<file path="config.mk">
export PLATFORM = ihp-sg13g2
export DESIGN_NAME = regfile_read_port
export DESIGN_NICKNAME = d
export VERILOG_FILES = /design/src/rtl/regfile_read_port.sv
export SDC_FILE = /design/constraint.sdc
export NUM_CORES = 1
export LEC_CHECK = 0
export BUFFER_PORTS_ARGS = -buffer_cell sg13g2_buf_2
export CAP_MARGIN = 10
export CORE_UTILIZATION = 43
export CTS_BUF_LIST = sg13g2_buf_8
export CTS_CLUSTER_DIAMETER = 100
export DETAILED_ROUTE_END_ITERATION = 6
export GPL_TIMING_DRIVEN = 1
export HOLD_SLACK_MARGIN = 0.06
export PLACE_DENSITY = 0.73
export SYNTH_ARGS = -nofsm -noshare
export SYNTH_HDL_FRONTEND = slang
export SYNTH_SLANG_ARGS = --single-unit
</file>
<file path="constraint.sdc">
create_clock -name clk -period 1.3 [get_ports clk]
set_input_delay 0.065 -clock clk [delete_from_list [all_inputs] [get_ports clk]]
set_output_delay 0.065 -clock clk [all_outputs]
set_load 0.02 [all_outputs]
</file>
<file path="src/rtl/regfile_read_port.sv">
// regfile_read_port: two-stage read-port sequencer for the bit-cell register array.
// Stage A issues a one-hot word read enable onto the shared bitlines. Stage B
// captures the bitline word and holds it until the consumer takes it.
// Register 0 reads as zero, and so do addresses >= REGS. Neither drives a read enable.
// Optional feature macro: REGFILE_READ_BYPASS_EN. When defined, a write to the
// register being captured in the same cycle returns the new data (wr_data).
module regfile_read_port #(
  parameter int unsigned WIDTH  = 16,
  parameter int unsigned REGS   = 16,
  parameter int unsigned ADDR_W = 4
) (
  input  logic              clk,
  input  logic              rst,
  input  logic              req_valid,
  output logic              req_ready,
  input  logic [ADDR_W-1:0] req_addr,
  output logic [REGS-1:0]   ReadEnable,
  input  logic [WIDTH-1:0]  Bitline,
  input  logic              wr_en,
  input  logic [ADDR_W-1:0] wr_addr,
  input  logic [WIDTH-1:0]  wr_data,
  output logic              rsp_valid,
  input  logic              rsp_ready,
  output logic [WIDTH-1:0]  rsp_data
);

  localparam int unsigned CMP_W = ADDR_W + 1;

  // Word-line decode. Bit 0 and out-of-range addresses never assert.
  function automatic logic [REGS-1:0] f_onehot(input logic [ADDR_W-1:0] addr);
    logic [REGS-1:0] v;
    v = '0;
    for (int unsigned i = 1; i < REGS; i++) begin
      if ({1'b0, addr} == CMP_W'(i)) v[i] = 1'b1;
    end
    return v;
  endfunction

  logic              r_a_valid;
  logic [ADDR_W-1:0] r_a_addr;
  logic [REGS-1:0]   r_read_enable;
  logic              r_rsp_valid;
  logic [WIDTH-1:0]  r_rsp_data;

  logic              w_b_free;
  logic              w_accept;
  logic              w_advance;
  logic              w_a_hit;
  logic [WIDTH-1:0]  w_capture;

  assign w_b_free  = !r_rsp_valid || rsp_ready;
  assign req_ready = !r_a_valid || w_b_free;
  assign w_accept  = req_valid && req_ready;
  assign w_advance = r_a_valid && w_b_free;
  assign w_a_hit   = |f_onehot(r_a_addr);

  assign ReadEnable = r_read_enable;
  assign rsp_valid  = r_rsp_valid;
  assign rsp_data   = r_rsp_data;

`ifndef REGFILE_READ_BYPASS_EN
  logic w_unused_wr;
  assign w_unused_wr = ^{wr_en, wr_addr, wr_data};
`endif

  // Word captured into stage B: zero for register 0 or out-of-range, else the bitlines.
  always_comb begin
    w_capture = '0;
    if (w_a_hit) begin
      w_capture = Bitline;
`ifdef REGFILE_READ_BYPASS_EN
      if (wr_en && (wr_addr == r_a_addr)) w_capture = wr_data;
`endif
    end
  end

  // Stage A: accept a request and register its decoded read enable; clear it once it advances.
  always_ff @(posedge clk or posedge rst) begin
    if (rst) begin
      r_a_valid     <= 1'b0;
      r_a_addr      <= '0;
      r_read_enable <= '0;
    end else if (w_accept) begin
      r_a_valid     <= 1'b1;
      r_a_addr      <= req_addr;
      r_read_enable <= f_onehot(req_addr);
    end else if (w_advance) begin
      r_a_valid     <= 1'b0;
      r_read_enable <= '0;
    end
  end

  // Stage B: load the captured word on advance; drop valid when consumed, keep data.
  always_ff @(posedge clk or posedge rst) begin
    if (rst) begin
      r_rsp_valid <= 1'b0;
      r_rsp_data  <= '0;
    end else if (w_advance) begin
      r_rsp_valid <= 1'b1;
      r_rsp_data  <= w_capture;
    end else if (r_rsp_valid && rsp_ready) begin
      r_rsp_valid <= 1'b0;
    end
  end

endmodule
</file>
<file path="ihp-sg13g2_excerpts/config.mk">
# Some lines of ihp-sg13g2/config.mk
# A value set with ?= is a default, which the design's own settings replace.
export DONT_USE_CELLS += \
sg13g2_lgcp_1 \
sg13g2_sighold \
sg13g2_slgcp_1 \
sg13g2_dfrbp_2
export MIN_ROUTING_LAYER    ?= Metal2
export MAX_ROUTING_LAYER    ?= Metal5
</file>
<file path="ihp-sg13g2_excerpts/tech.lef">
# Some lines of ihp-sg13g2/lef/sg13g2_tech.lef
LAYER Metal1
  TYPE ROUTING ;
  DIRECTION HORIZONTAL ;
  PITCH 0.42 ;
  WIDTH 0.16 ;
END Metal1
LAYER Metal2
  TYPE ROUTING ;
  DIRECTION VERTICAL ;
  PITCH 0.48 ;
  WIDTH 0.20 ;
END Metal2
LAYER Metal3
  TYPE ROUTING ;
  DIRECTION HORIZONTAL ;
  PITCH 0.42 ;
  WIDTH 0.20 ;
END Metal3
LAYER Metal4
  TYPE ROUTING ;
  DIRECTION VERTICAL ;
  PITCH 0.48 ;
  WIDTH 0.20 ;
END Metal4
LAYER Metal5
  TYPE ROUTING ;
  DIRECTION HORIZONTAL ;
  PITCH 0.42 ;
  WIDTH 0.20 ;
END Metal5
# Some lines of ihp-sg13g2/lef/sg13g2_stdcell.lef
SITE CoreSite
  CLASS CORE ;
  SIZE 0.48 BY 3.78 ;
END CoreSite
</file>
<file path="ihp-sg13g2_excerpts/setRC.tcl">
# Some lines of ihp-sg13g2/setRC.tcl
# kohm/um and pF/um, for estimates until the routed wires are extracted.
set_layer_rc -layer Metal2 -resistance 2.53519E-03 -capacitance 1.69121E-04
set_layer_rc -layer Metal3 -resistance 1.54329E-03 -capacitance 1.82832E-04
set_layer_rc -layer Metal4 -resistance 6.31424E-04 -capacitance 1.66454E-04
set_layer_rc -layer Metal5 -resistance 6.84051E-04 -capacitance 8.57431E-05
set_wire_rc -signal -resistance 2.07259E-03 -capacitance 1.73072E-04
set_wire_rc -clock -resistance 2.48603E-03 -capacitance 1.44812E-04
</file>
<file path="ihp-sg13g2_excerpts/cells.lib">
/* Parts of the Liberty data used for synthesis and timing (excerpt, values as in the source). It
   holds, for a selection of cell families, the type with the most total area after synthesis (run
   1). Some cells of the worst setup path after layout (run 1) are included. Delay tables are given
   for some arcs of that path, cut to the rows and columns near its slews and loads. Of an arc's
   conditions, only those that set its delay on the path are kept. The other tables are samples, cut
   to their first index points. Other cells, attributes and tables are omitted. */
/* ihp-sg13g2/lib/sg13g2_stdcell_typ_1p20V_25C.lib */
library (sg13g2_stdcell_typ_1p20V_25C) {
  delay_model : table_lookup;
  capacitive_load_unit (1,pf);
  leakage_power_unit : "1pW";
  time_unit : "1ns";
  voltage_unit : "1V";
  nom_temperature : 25;
  nom_voltage : 1.2;
  operating_conditions (sg13g2_stdcell_typ_1p20V_25C) {
    process : 1;
    temperature : 25;
    voltage : 1.2;
  }
  power_lut_template (POWER_7x7ds1) {
    variable_1 : input_transition_time;
    variable_2 : total_output_net_capacitance;
  }
  lu_table_template (TIMING_DELAY_7x7ds1) {
    variable_1 : input_net_transition;
    variable_2 : total_output_net_capacitance;
  }
  power_lut_template (passive_POWER_7x1ds1) {
    variable_1 : input_transition_time;
  }
  cell (sg13g2_buf_1) {
    area : 7.2576;
    pin (X) {
      direction : "output";
      function : "A";
      max_capacitance : 0.3;
      timing () {
        related_pin : "A";
        timing_sense : positive_unate;
        timing_type : combinational;
        cell_fall (TIMING_DELAY_7x7ds1) {
          index_1 ("0.0186, 0.0966, 0.174, 0.3294");
          index_2 ("0.001, 0.0234, 0.039, 0.0648");
          values ( \
            "0.0526983, 0.107891, 0.142774, 0.200168", \
            "0.0854813, 0.142136, 0.177085, 0.234525", \
            "0.105421, 0.163464, 0.198522, 0.256115", \
            "0.132725, 0.194589, 0.229552, 0.287209" \
          );
        }
      }
    }
    pin (A) {
      direction : "input";
      capacitance : 0.00226339;
    }
  }
  cell (sg13g2_dfrbpq_1) {
    area : 48.9888;
    cell_leakage_power : 510.516;
    pin (Q) {
      direction : "output";
      function : "IQ";
      max_capacitance : 0.3;
      timing () {
        related_pin : "CLK";
        timing_sense : non_unate;
        timing_type : rising_edge;
        cell_rise (TIMING_DELAY_7x7ds1) {
          index_1 ("0.0186, 0.0966");
          index_2 ("0.0234, 0.039");
          values ( \
            "0.221556, 0.264872", \
            "0.259702, 0.303134" \
          );
        }
      }
    }
    pin (CLK) {
      direction : "input";
      capacitance : 0.00276968;
      internal_power () {
        rise_power (passive_POWER_7x1ds1) {
          index_1 ("0.0186, 0.0966");
          values ( \
            "0.0110468, 0.0106605" \
          );
        }
      }
    }
    pin (D) {
      direction : "input";
      capacitance : 0.00141962;
    }
    pin (RESET_B) {
      direction : "input";
      capacitance : 0.00508666;
    }
    ff (IQ,IQN) {
      clear : "RESET_B'";
      clocked_on : "CLK";
      next_state : "D";
    }
  }
  cell (sg13g2_mux2_1) {
    area : 18.144;
    pin (X) {
      direction : "output";
      function : "(!S*A0)+(S*A1)";
      max_capacitance : 0.3;
      timing () {
        related_pin : "S";
        timing_sense : negative_unate;
        timing_type : combinational;
        when : "(A0 * !A1)";
        cell_fall (TIMING_DELAY_7x7ds1) {
          index_1 ("0.0186, 0.0966");
          index_2 ("0.001, 0.0234, 0.039");
          values ( \
            "0.138607, 0.204684, 0.240811", \
            "0.171992, 0.237997, 0.274246" \
          );
        }
      }
    }
    pin (A0) {
      direction : "input";
      capacitance : 0.00278055;
    }
    pin (A1) {
      direction : "input";
      capacitance : 0.00288461;
    }
    pin (S) {
      direction : "input";
      capacitance : 0.00505031;
    }
  }
  cell (sg13g2_nand2_2) {
    area : 10.8864;
    pin (Y) {
      direction : "output";
      function : "!(A*B)";
      max_capacitance : 0.6;
      timing () {
        related_pin : "B";
        timing_sense : negative_unate;
        timing_type : combinational;
        cell_rise (TIMING_DELAY_7x7ds1) {
          index_1 ("0.0966, 0.174");
          index_2 ("0.001, 0.0468");
          values ( \
            "0.0487727, 0.133504", \
            "0.0611994, 0.168046" \
          );
        }
      }
    }
    pin (A) {
      direction : "input";
      capacitance : 0.00559162;
    }
    pin (B) {
      direction : "input";
      capacitance : 0.00571313;
    }
  }
  cell (sg13g2_nand3b_1) {
    area : 12.7008;
    pin (Y) {
      direction : "output";
      function : "!(!A_N*B*C)";
      max_capacitance : 0.3;
      timing () {
        related_pin : "C";
        timing_sense : negative_unate;
        timing_type : combinational;
        cell_fall (TIMING_DELAY_7x7ds1) {
          index_1 ("0.0966, 0.174");
          index_2 ("0.001, 0.0234");
          values ( \
            "0.0852217, 0.226951", \
            "0.10193, 0.253028" \
          );
        }
      }
    }
    pin (A_N) {
      direction : "input";
      capacitance : 0.00222256;
    }
    pin (B) {
      direction : "input";
      capacitance : 0.00297309;
    }
    pin (C) {
      direction : "input";
      capacitance : 0.00298984;
    }
  }
  cell (sg13g2_nand4_1) {
    area : 10.8864;
    cell_leakage_power : 91.5718;
    pin (Y) {
      direction : "output";
      function : "!(A*B*C*D)";
      max_capacitance : 0.3;
      internal_power () {
        related_pin : "D";
        rise_power (POWER_7x7ds1) {
          index_1 ("0.0186, 0.0966");
          index_2 ("0.001, 0.0234");
          values ( \
            "0.00263713, 0.00259477", \
            "0.00240867, 0.00250077" \
          );
        }
      }
    }
    pin (A) {
      direction : "input";
      capacitance : 0.00287103;
    }
    pin (B) {
      direction : "input";
      capacitance : 0.00301034;
    }
    pin (C) {
      direction : "input";
      capacitance : 0.00302907;
    }
    pin (D) {
      direction : "input";
      capacitance : 0.00299934;
    }
  }
  cell (sg13g2_o21ai_1) {
    area : 9.072;
    cell_leakage_power : 126.64;
    pin (Y) {
      direction : "output";
      function : "!((A1+A2)*B1)";
      max_capacitance : 0.3;
    }
    pin (A1) {
      direction : "input";
      capacitance : 0.00337155;
    }
    pin (A2) {
      direction : "input";
      capacitance : 0.0033406;
    }
    pin (B1) {
      direction : "input";
      capacitance : 0.00320963;
    }
  }
}
</file>
Cells and area after synthesis (run 1), for the excerpt's cell types
- cells by type (library cell ; number ; area (um^2)):
    dfrbpq_1 ; 37 ; 1812.6
    nand4_1 ; 27 ; 293.9
    o21ai_1 ; 31 ; 281.2
    mux2_1 ; 4 ; 72.6
    buf_1 ; 3 ; 21.8
    nand3b_1 ; 1 ; 12.7
    nand2_2 ; 1 ; 10.9
    types not in the excerpt (14) ; 63 ; 542.5
    total ; 167 ; 3048.2

Worst setup path after layout (run 1), arc by arc
With extracted wires. A load is pins plus wire; the timer also models wire resistance, so a delay can differ from the table's value at that load.
- kind: register -> register
- launch clock arrival: 0.1708 ns
- arc by arc (library cell ; timing arc ; edge in and out ; input wire delay (ns) ; slew at the input (ns) ; load (pF) ; cell delay (ns) ; output arrival (ns)):
    dfrbpq_1 ; CLK -> Q ; rise -> rise ; 0.0000 ; 0.0279 ; 0.0352 ; 0.2583 ; 0.4291
    nand3b_1 ; C -> Y ; rise -> fall ; 0.0006 ; 0.1479 ; 0.0087 ; 0.1471 ; 0.5769
    buf_1 ; A -> X ; fall -> fall ; 0.0001 ; 0.1022 ; 0.0173 ; 0.1281 ; 0.7051
    buf_1 ; A -> X ; fall -> fall ; 0.0002 ; 0.0630 ; 0.0325 ; 0.1474 ; 0.8527
    nand2_2 ; B -> Y ; fall -> rise ; 0.0001 ; 0.1062 ; 0.0225 ; 0.0914 ; 0.9442
    mux2_1 ; S -> X ; rise -> fall ; 0.0001 ; 0.0708 ; 0.0018 ; 0.1633 ; 1.1076
- arrival time: 1.1076 ns
- data required time: 1.3518 ns
- setup slack: 0.2443 ns

==> results.md, run 1 <==
- Final wirelength: 5880 um
- Setup TNS: 0 ns
- Horiz. Die Dim: 119 um
- RSZ-0062 raised after global routing: no
- Pre-CTS WS: 0.260 ns
- Clk sink count: 37
- Synthesized area: 3050 um^2
- Post-route ant nets: 0
- Vias in the first global route: 1414
- Pins over their fanout limit: 0
- Max Fclk: 0.947 GHz
- Routability cong.: 0.515
- Startpoint Class: flop
- Hold WS: 0.0688 ns
- Total grt overflow: 0
- CTS tree: built
- Finished Layout Cells: 243
- Area growth syn-to-layout: 23.6%
- Worst skew pair latency: 0.17 ns
- Post-synth top area share: 0.595
- Number of remaining DRC errors: 0
- PortBufs: 56
- Initial DRC count: 78
- Layout cell share with drive strength beyond 1: 0.276
- DP Wirelength: 4550 um
- Starting Density: 0.460
- Avg WL per Cell: 24.2 um
- Root Buffer: buf_8
- Mux contribution to synthesized area: 0.0238
- Final Hold Fails: 0
- Synth top cells by count: dfrbpq_1, inv_1, o21ai_1, nand4_1, buf_4
- Tap Cells: 0
- CP Max Fanout: 8
- Max-cap violations: 0
- Rel. slew slack: 0.906
- Via count: 1347
- Synthesis-stage register bit count: 37
- First-pass DRT Iterations: 4
- Leakage: 201 nW
- GRT Total Usage: 0.0601
- Largest family of logic cells by synthesized area: simple AND/OR/NAND/NOR gates
- Yosys top cell by area: dfrbpq_1
- IO Pins: 79
- Most common cell on crit path: buf_1
- Status: completed
- Dominant cells by area after synthesis: dfrbpq_1, nand4_1, o21ai_1
- Final Critical Period: 1.06 ns
- Final worst setup slack: 0.244 ns
- Filler cells: 369
- Clock-pin slew on the worst setup and hold paths: 0.03 ns
- Xor/xnor cell area share of the yosys netlist: 0
- Post-route clock period utilization: 0.812
- Pwr Total: 2.89 mW
- Ys flop type: dfrbpq_1
- YS warnings: 1
- Largest net degree at the start of global routing: 9
- HP Start: Bitline[4]
- Crit Path Category: reg2reg
- Inst Count DP: 228
- Setup violations, final: 0
- Num CTS Buffers: 9
- Die height: 119 um
- Worst setup path start: r_a_valid$_DFFE_PP0P_
- Initial antenna violation count: 0
- Crit path DAT: 1.11 ns
- Max VDD drop: 4580 uV
- Synthesized Nets: 212
- Worst Clk Skew: 0.00543 ns
- Worst-Margin Slew: 0.235 ns
- Kind of cell adding the most delay to the critical path: buffers and inverters
- Slowest library cell on the worst path: dfrbpq_1
- Cell-by-cell trace of the critical path: nand3b_1, buf_1, buf_1, nand2_2, mux2_1
- Top-count cell post-synth: dfrbpq_1
- Reg2reg start: r_a_valid$_DFFE_PP0P_
- Total Die Area: 14200 um^2
- Unique cell type count in the Yosys netlist: 21
- PwrDens: 767 nW/um^2
- Max Root-Sink Buffers: 2
- Critical path buffer and inverter count: 2
- Complex-gate fraction of the synthesized area: 0.0923
- Post-synthesis cell count: 167
- Max Slew Vio Count: 0
- Final #Nets: 287
- Simple-gate share of the synthesized area: 0.163
- CP Capture Type: flop
- First-pass GRT wire length: 9170 um
- Antenna Cells: 0
- Worst Hold Class: in2reg
- Core area: 6630 um^2
- Max incr delay on CP: 0.26 ns
- Sequential-to-total area share from yosys stat: 0.595
- Row count: 21
- Required time of the critical path: 1.35 ns
- # H-tree levels: 3
- Synth Area per Inst: 18.3 um^2
- Vias per inst: 5.54
## repair_timing
item,CTS,global route
hold buffers,2,1
resized for setup,0,0
setup buffers,0,0
hold endpoints to repair,2,1
## cells by family after synthesis
group / Yosys count
AOI/OAI and AO/OA: 31
buffers and inverters: 46
DFF: 37
muxes: 4
other: 1
and+or+nand+nor: 48
## cells in the final DEF, fill, tap and decap left out, drive strengths merged, types with 4 or more instances in the layout
| master | Yosys | routed |
|---|---|---|
| nand3 | 4 | 4 |
| nor2b | 4 | 4 |
| mux2 | 4 | 4 |
| dfrbpq | 37 | 37 |
| buf | 14 | 84 |
| inv | 32 | 35 |
| nand4 | 27 | 27 |
| o21ai | 31 | 31 |
## per-layer routing
layer | vias to the layer above | global-route usage | routed length, um | part of all wire
Metal4 | 0 | 0 | 55 | 0.0093
Metal1 | 738 | - | - | -
Metal5 | - | 0 | 0 | 0
Metal3 | 19 | 0.107 | 3060 | 0.52
Metal2 | 590 | 0.137 | 2760 | 0.47
## metrics by stage
stage / utilization / cell area (um^2)
global placement: 0.527 / 3490
finish: 0.568 / 3770
floorplan: - / 3050
detailed placement: 0.527 / 3490
global route: 0.568 / 3770
CTS: 0.566 / 3750
## flip-flops by register name (all words and copies together), names as in the netlist
register	cells
rsp_data	16
rsp_valid	1
ReadEnable	15
r_a_addr	4
r_a_valid	1
## tightest hold or removal path, stage by stage
cell and delay, ns:
buf_2 0.06, nand4_1 0.04, o21ai_1 0.04
## final cells by class
cell class                 instances  area, um^2  share of cell area
sequential                        37        1810               0.481
multi-input combinational         83         849               0.225
timing repair buffer              78         697               0.185
clock buffer                       9         212              0.0563
inverter                          32         174              0.0462
clock inverter                     3        16.3             0.00433
tie                                1        7.26             0.00193
## worst paths after layout
path                                              endpoint  slack, ns  cells past startpoint
worst max-delay path               r_a_addr[2]$_DFFE_PP0P_       0.24                      5
worst min-delay path               rsp_data[4]$_DFFE_PP0P_       0.07                      3
worst max register to register     r_a_addr[2]$_DFFE_PP0P_       0.24                      5
worst min register to register     rsp_data[6]$_DFFE_PP0P_       0.30                      2
max in group asynchronous       ReadEnable[10]$_DFFE_PP0P_       0.78                      3
min in group asynchronous         rsp_data[14]$_DFFE_PP0P_       0.21                      2
## where the power goes
group	switching, mW	total, mW	internal [mW]
clock	0.306	0.820	0.514
combinational	0.207	0.348	0.141
sequential	0.0389	1.72	1.68
total	0.552	2.89	2.34
(Power assumes the default switching activity.)
==> run 2: changes to the inputs <==
==> constraint.sdc (replaced) <==
create_clock -name clk -period 1.1 [get_ports clk]
set_input_delay 0.055 -clock clk [delete_from_list [all_inputs] [get_ports clk]]
set_output_delay 0.055 -clock clk [all_outputs]
set_load 0.02 [all_outputs]
==> results.md, run 2 (synthesis results as in run 1) <==
- Number of remaining DRC errors: 0 (unchanged)
- Commonest cells after routing, fill and taps aside: buf_2, dfrbpq_1, inv_1 (unchanged)
- Total Die Area: 14200 um^2 (unchanged)
- CP Capture Type: output pin (was flop)
- DP Wirelength: 4730 um (was 4550 um)
- Max VDD drop: 4530 uV (was 4580 uV)
- Routability cong.: 0.511 (was 0.515)
- Largest net degree at the start of global routing: 9 (unchanged)
- Root Buffer: buf_8 (unchanged)
- Worst-Margin Slew: 0.216 ns (was 0.235 ns)
- Status: completed (unchanged)
- Slowest library cell on the worst path: dfrbpq_1 (unchanged)
- Post-route clock period utilization: 0.871
- Vias in the first global route: 1466 (was 1414)
- IO Pins: 79 (unchanged)
- Antenna Cells: 0 (unchanged)
- Max Slew Vio Count: 0 (unchanged)
- Metal4 routed WL: 71 um (was 55 um)
- Post-route ant nets: 0 (unchanged)
- Worst skew pair latency: 0.17 ns (about the same)
- DP Area: 3500 um^2 (was 3490 um^2)
- Area growth syn-to-layout: 27.9% (was 23.6%)
- Max Used Layer: Metal4 (unchanged)
- Tap Cells: 0 (unchanged)
- Crit path DAT: 0.90 ns (was 1.11 ns)
- Setup TNS: 0 ns (unchanged)
- Hold WS: 0.0659 ns (was 0.0688 ns)
- PostCTS Resize Cnt: 0 (unchanged)
- Max incr delay on CP: 0.22 ns (was 0.26 ns)
- Avg WL per Cell: 24.3 um (was 24.2 um)
- Filler cells: 361 (was 369)
- Pwr Total: 3.43 mW (was 2.89 mW)
- Final instance area: 3900 um^2 (was 3770 um^2)
- Required time of the critical path: 1.04 ns (was 1.35 ns)
- Final #Nets: 294 (was 287)
- First-pass DRT Iterations: 4 (unchanged)
- RSZ-0062 raised after global routing: no (unchanged)
- Num CTS Buffers: 9 (unchanged)
- DRT Metal2 WL: 3110 um (was 2760 um)
- CTS tree: built (unchanged)
- Die height: 119 um (unchanged)
- Max Root-Sink Buffers: 2 (unchanged)
- Starting Density: 0.460 (unchanged)
- Core area: 6630 um^2 (unchanged)
- Metal3 routed WL: 2900 um (was 3060 um)
- Final Hold Fails: 0 (unchanged)
- Rel. slew slack: 0.914 (was 0.906)
- Critical path buffer and inverter count: 3 (was 2)
- # H-tree levels: 3 (unchanged)
- Max reg flops: 16 (unchanged)
- Row count: 21 (unchanged)
- CP Max Fanout: 8 (unchanged)
- Clk sink count: 37 (unchanged)
- Clock-pin slew on the worst setup and hold paths: 0.03 ns (about the same)
- Initial antenna violation count: 0 (unchanged)
- Via count: 1338 (was 1347)
- Final Critical Period: 0.959 ns
- Pre-CTS WS: 0.0487 ns (was 0.260 ns)
- Setup violations, final: 0 (unchanged)
- Max-cap violations: 0 (unchanged)
- Startpoint Class: flop (unchanged)
- Reg2Reg Setup Slack: 0.16 ns (was 0.24 ns)
- Layout cell share with drive strength beyond 1: 0.280 (was 0.276)
- Commonest non-fill, non-tap cell in the layout: buf_2 (unchanged)
- Final wirelength: 6080 um (was 5880 um)
- Max Fclk: 1.04 GHz
- Total grt overflow: 0 (unchanged)
- PortBufs: 56 (unchanged)
- Crit Path Category: reg2out (was reg2reg)
- Leakage: 197 nW (was 201 nW)
- GRT Total Usage: 0.0609 (was 0.0601)
- Initial DRC count: 78 (unchanged)
- Final worst setup slack: 0.141 ns (was 0.244 ns)
- Kind of cell adding the most delay to the critical path: buffers and inverters (unchanged)
- Horiz. Die Dim: 119 um (unchanged)
- Pins over their fanout limit: 0 (unchanged)
- Cell-by-cell trace of the critical path: nand3b_1, buf_4, buf_1, buf_2 (was nand3b_1, buf_1, buf_1, nand2_2, mux2_1)
- Worst Hold Class: in2reg (unchanged)
- Worst Clk Skew: 0.00119 ns (was 0.00543 ns)
- First-pass GRT wire length: 9480 um (was 9170 um)
- PwrDens: 879 nW/um^2 (was 767 nW/um^2)
- Vias per inst: 5.35 (was 5.54)
run 2: final cells by class:
type	instances	area, um^2	share of cell area
Clock buffer	9	212	0.0544
Timing Repair Buffer	85	827	0.212
Tie cell	1	7.26	0.00186
Multi-Input combinational cell	83	849	0.218
Inverter	32	174	0.0447
Clock inverter	3	16.3	0.00419
Sequential cell	37	1810	0.465
run 2: final timing paths:
| kind | start | to | cells past startpoint |
|---|---|---|---|
| worst min-delay path | Bitline[1] | rsp_data[1]$_DFFE_PP0P_ | 3 |
| worst max register to register | r_a_valid$_DFFE_PP0P_ | ReadEnable[4]$_DFFE_PP0P_ | 5 |
| min in group asynchronous | rst | rsp_data[12]$_DFFE_PP0P_ | 2 |
| max in group asynchronous | rst | ReadEnable[5]$_DFFE_PP0P_ | 4 |
| worst max-delay path | r_a_valid$_DFFE_PP0P_ | req_ready | 4 |
| worst min register to register | ReadEnable[11]$_DFFE_PP0P_ | ReadEnable[11]$_DFFE_PP0P_ | 2 |
run 2: timing repair:
item	in CTS	in global routing
endpoints found under the setup margin	0	16
hold buffers	9	0
setup buffers	0	2
endpoints found under the hold margin	9	0
run 2: layer usage:
layer   global-route usage  vias up
Metal1                   -      758
Metal4                   0        0
Metal5                   0        -
Metal2               0.149      565
Metal3               0.100       15
run 2: where the power goes:
part	total, mW	internal, mW	switching, mW
Sequential	2.04	1.99	0.0446
Clock	0.957	0.607	0.350
Combinational	0.435	0.184	0.251
run 2: worst min-delay path, stage by stage:
cell and delay (ns):
buf_2 0.06, nand4_1 0.04, o21ai_1 0.05
run 2: metrics by stage:
stage	instances	util
finish	250	0.588
global route	250	0.588
CTS	248	0.585
detailed placement	227	0.528
global placement	227	0.528
floorplan	167	-
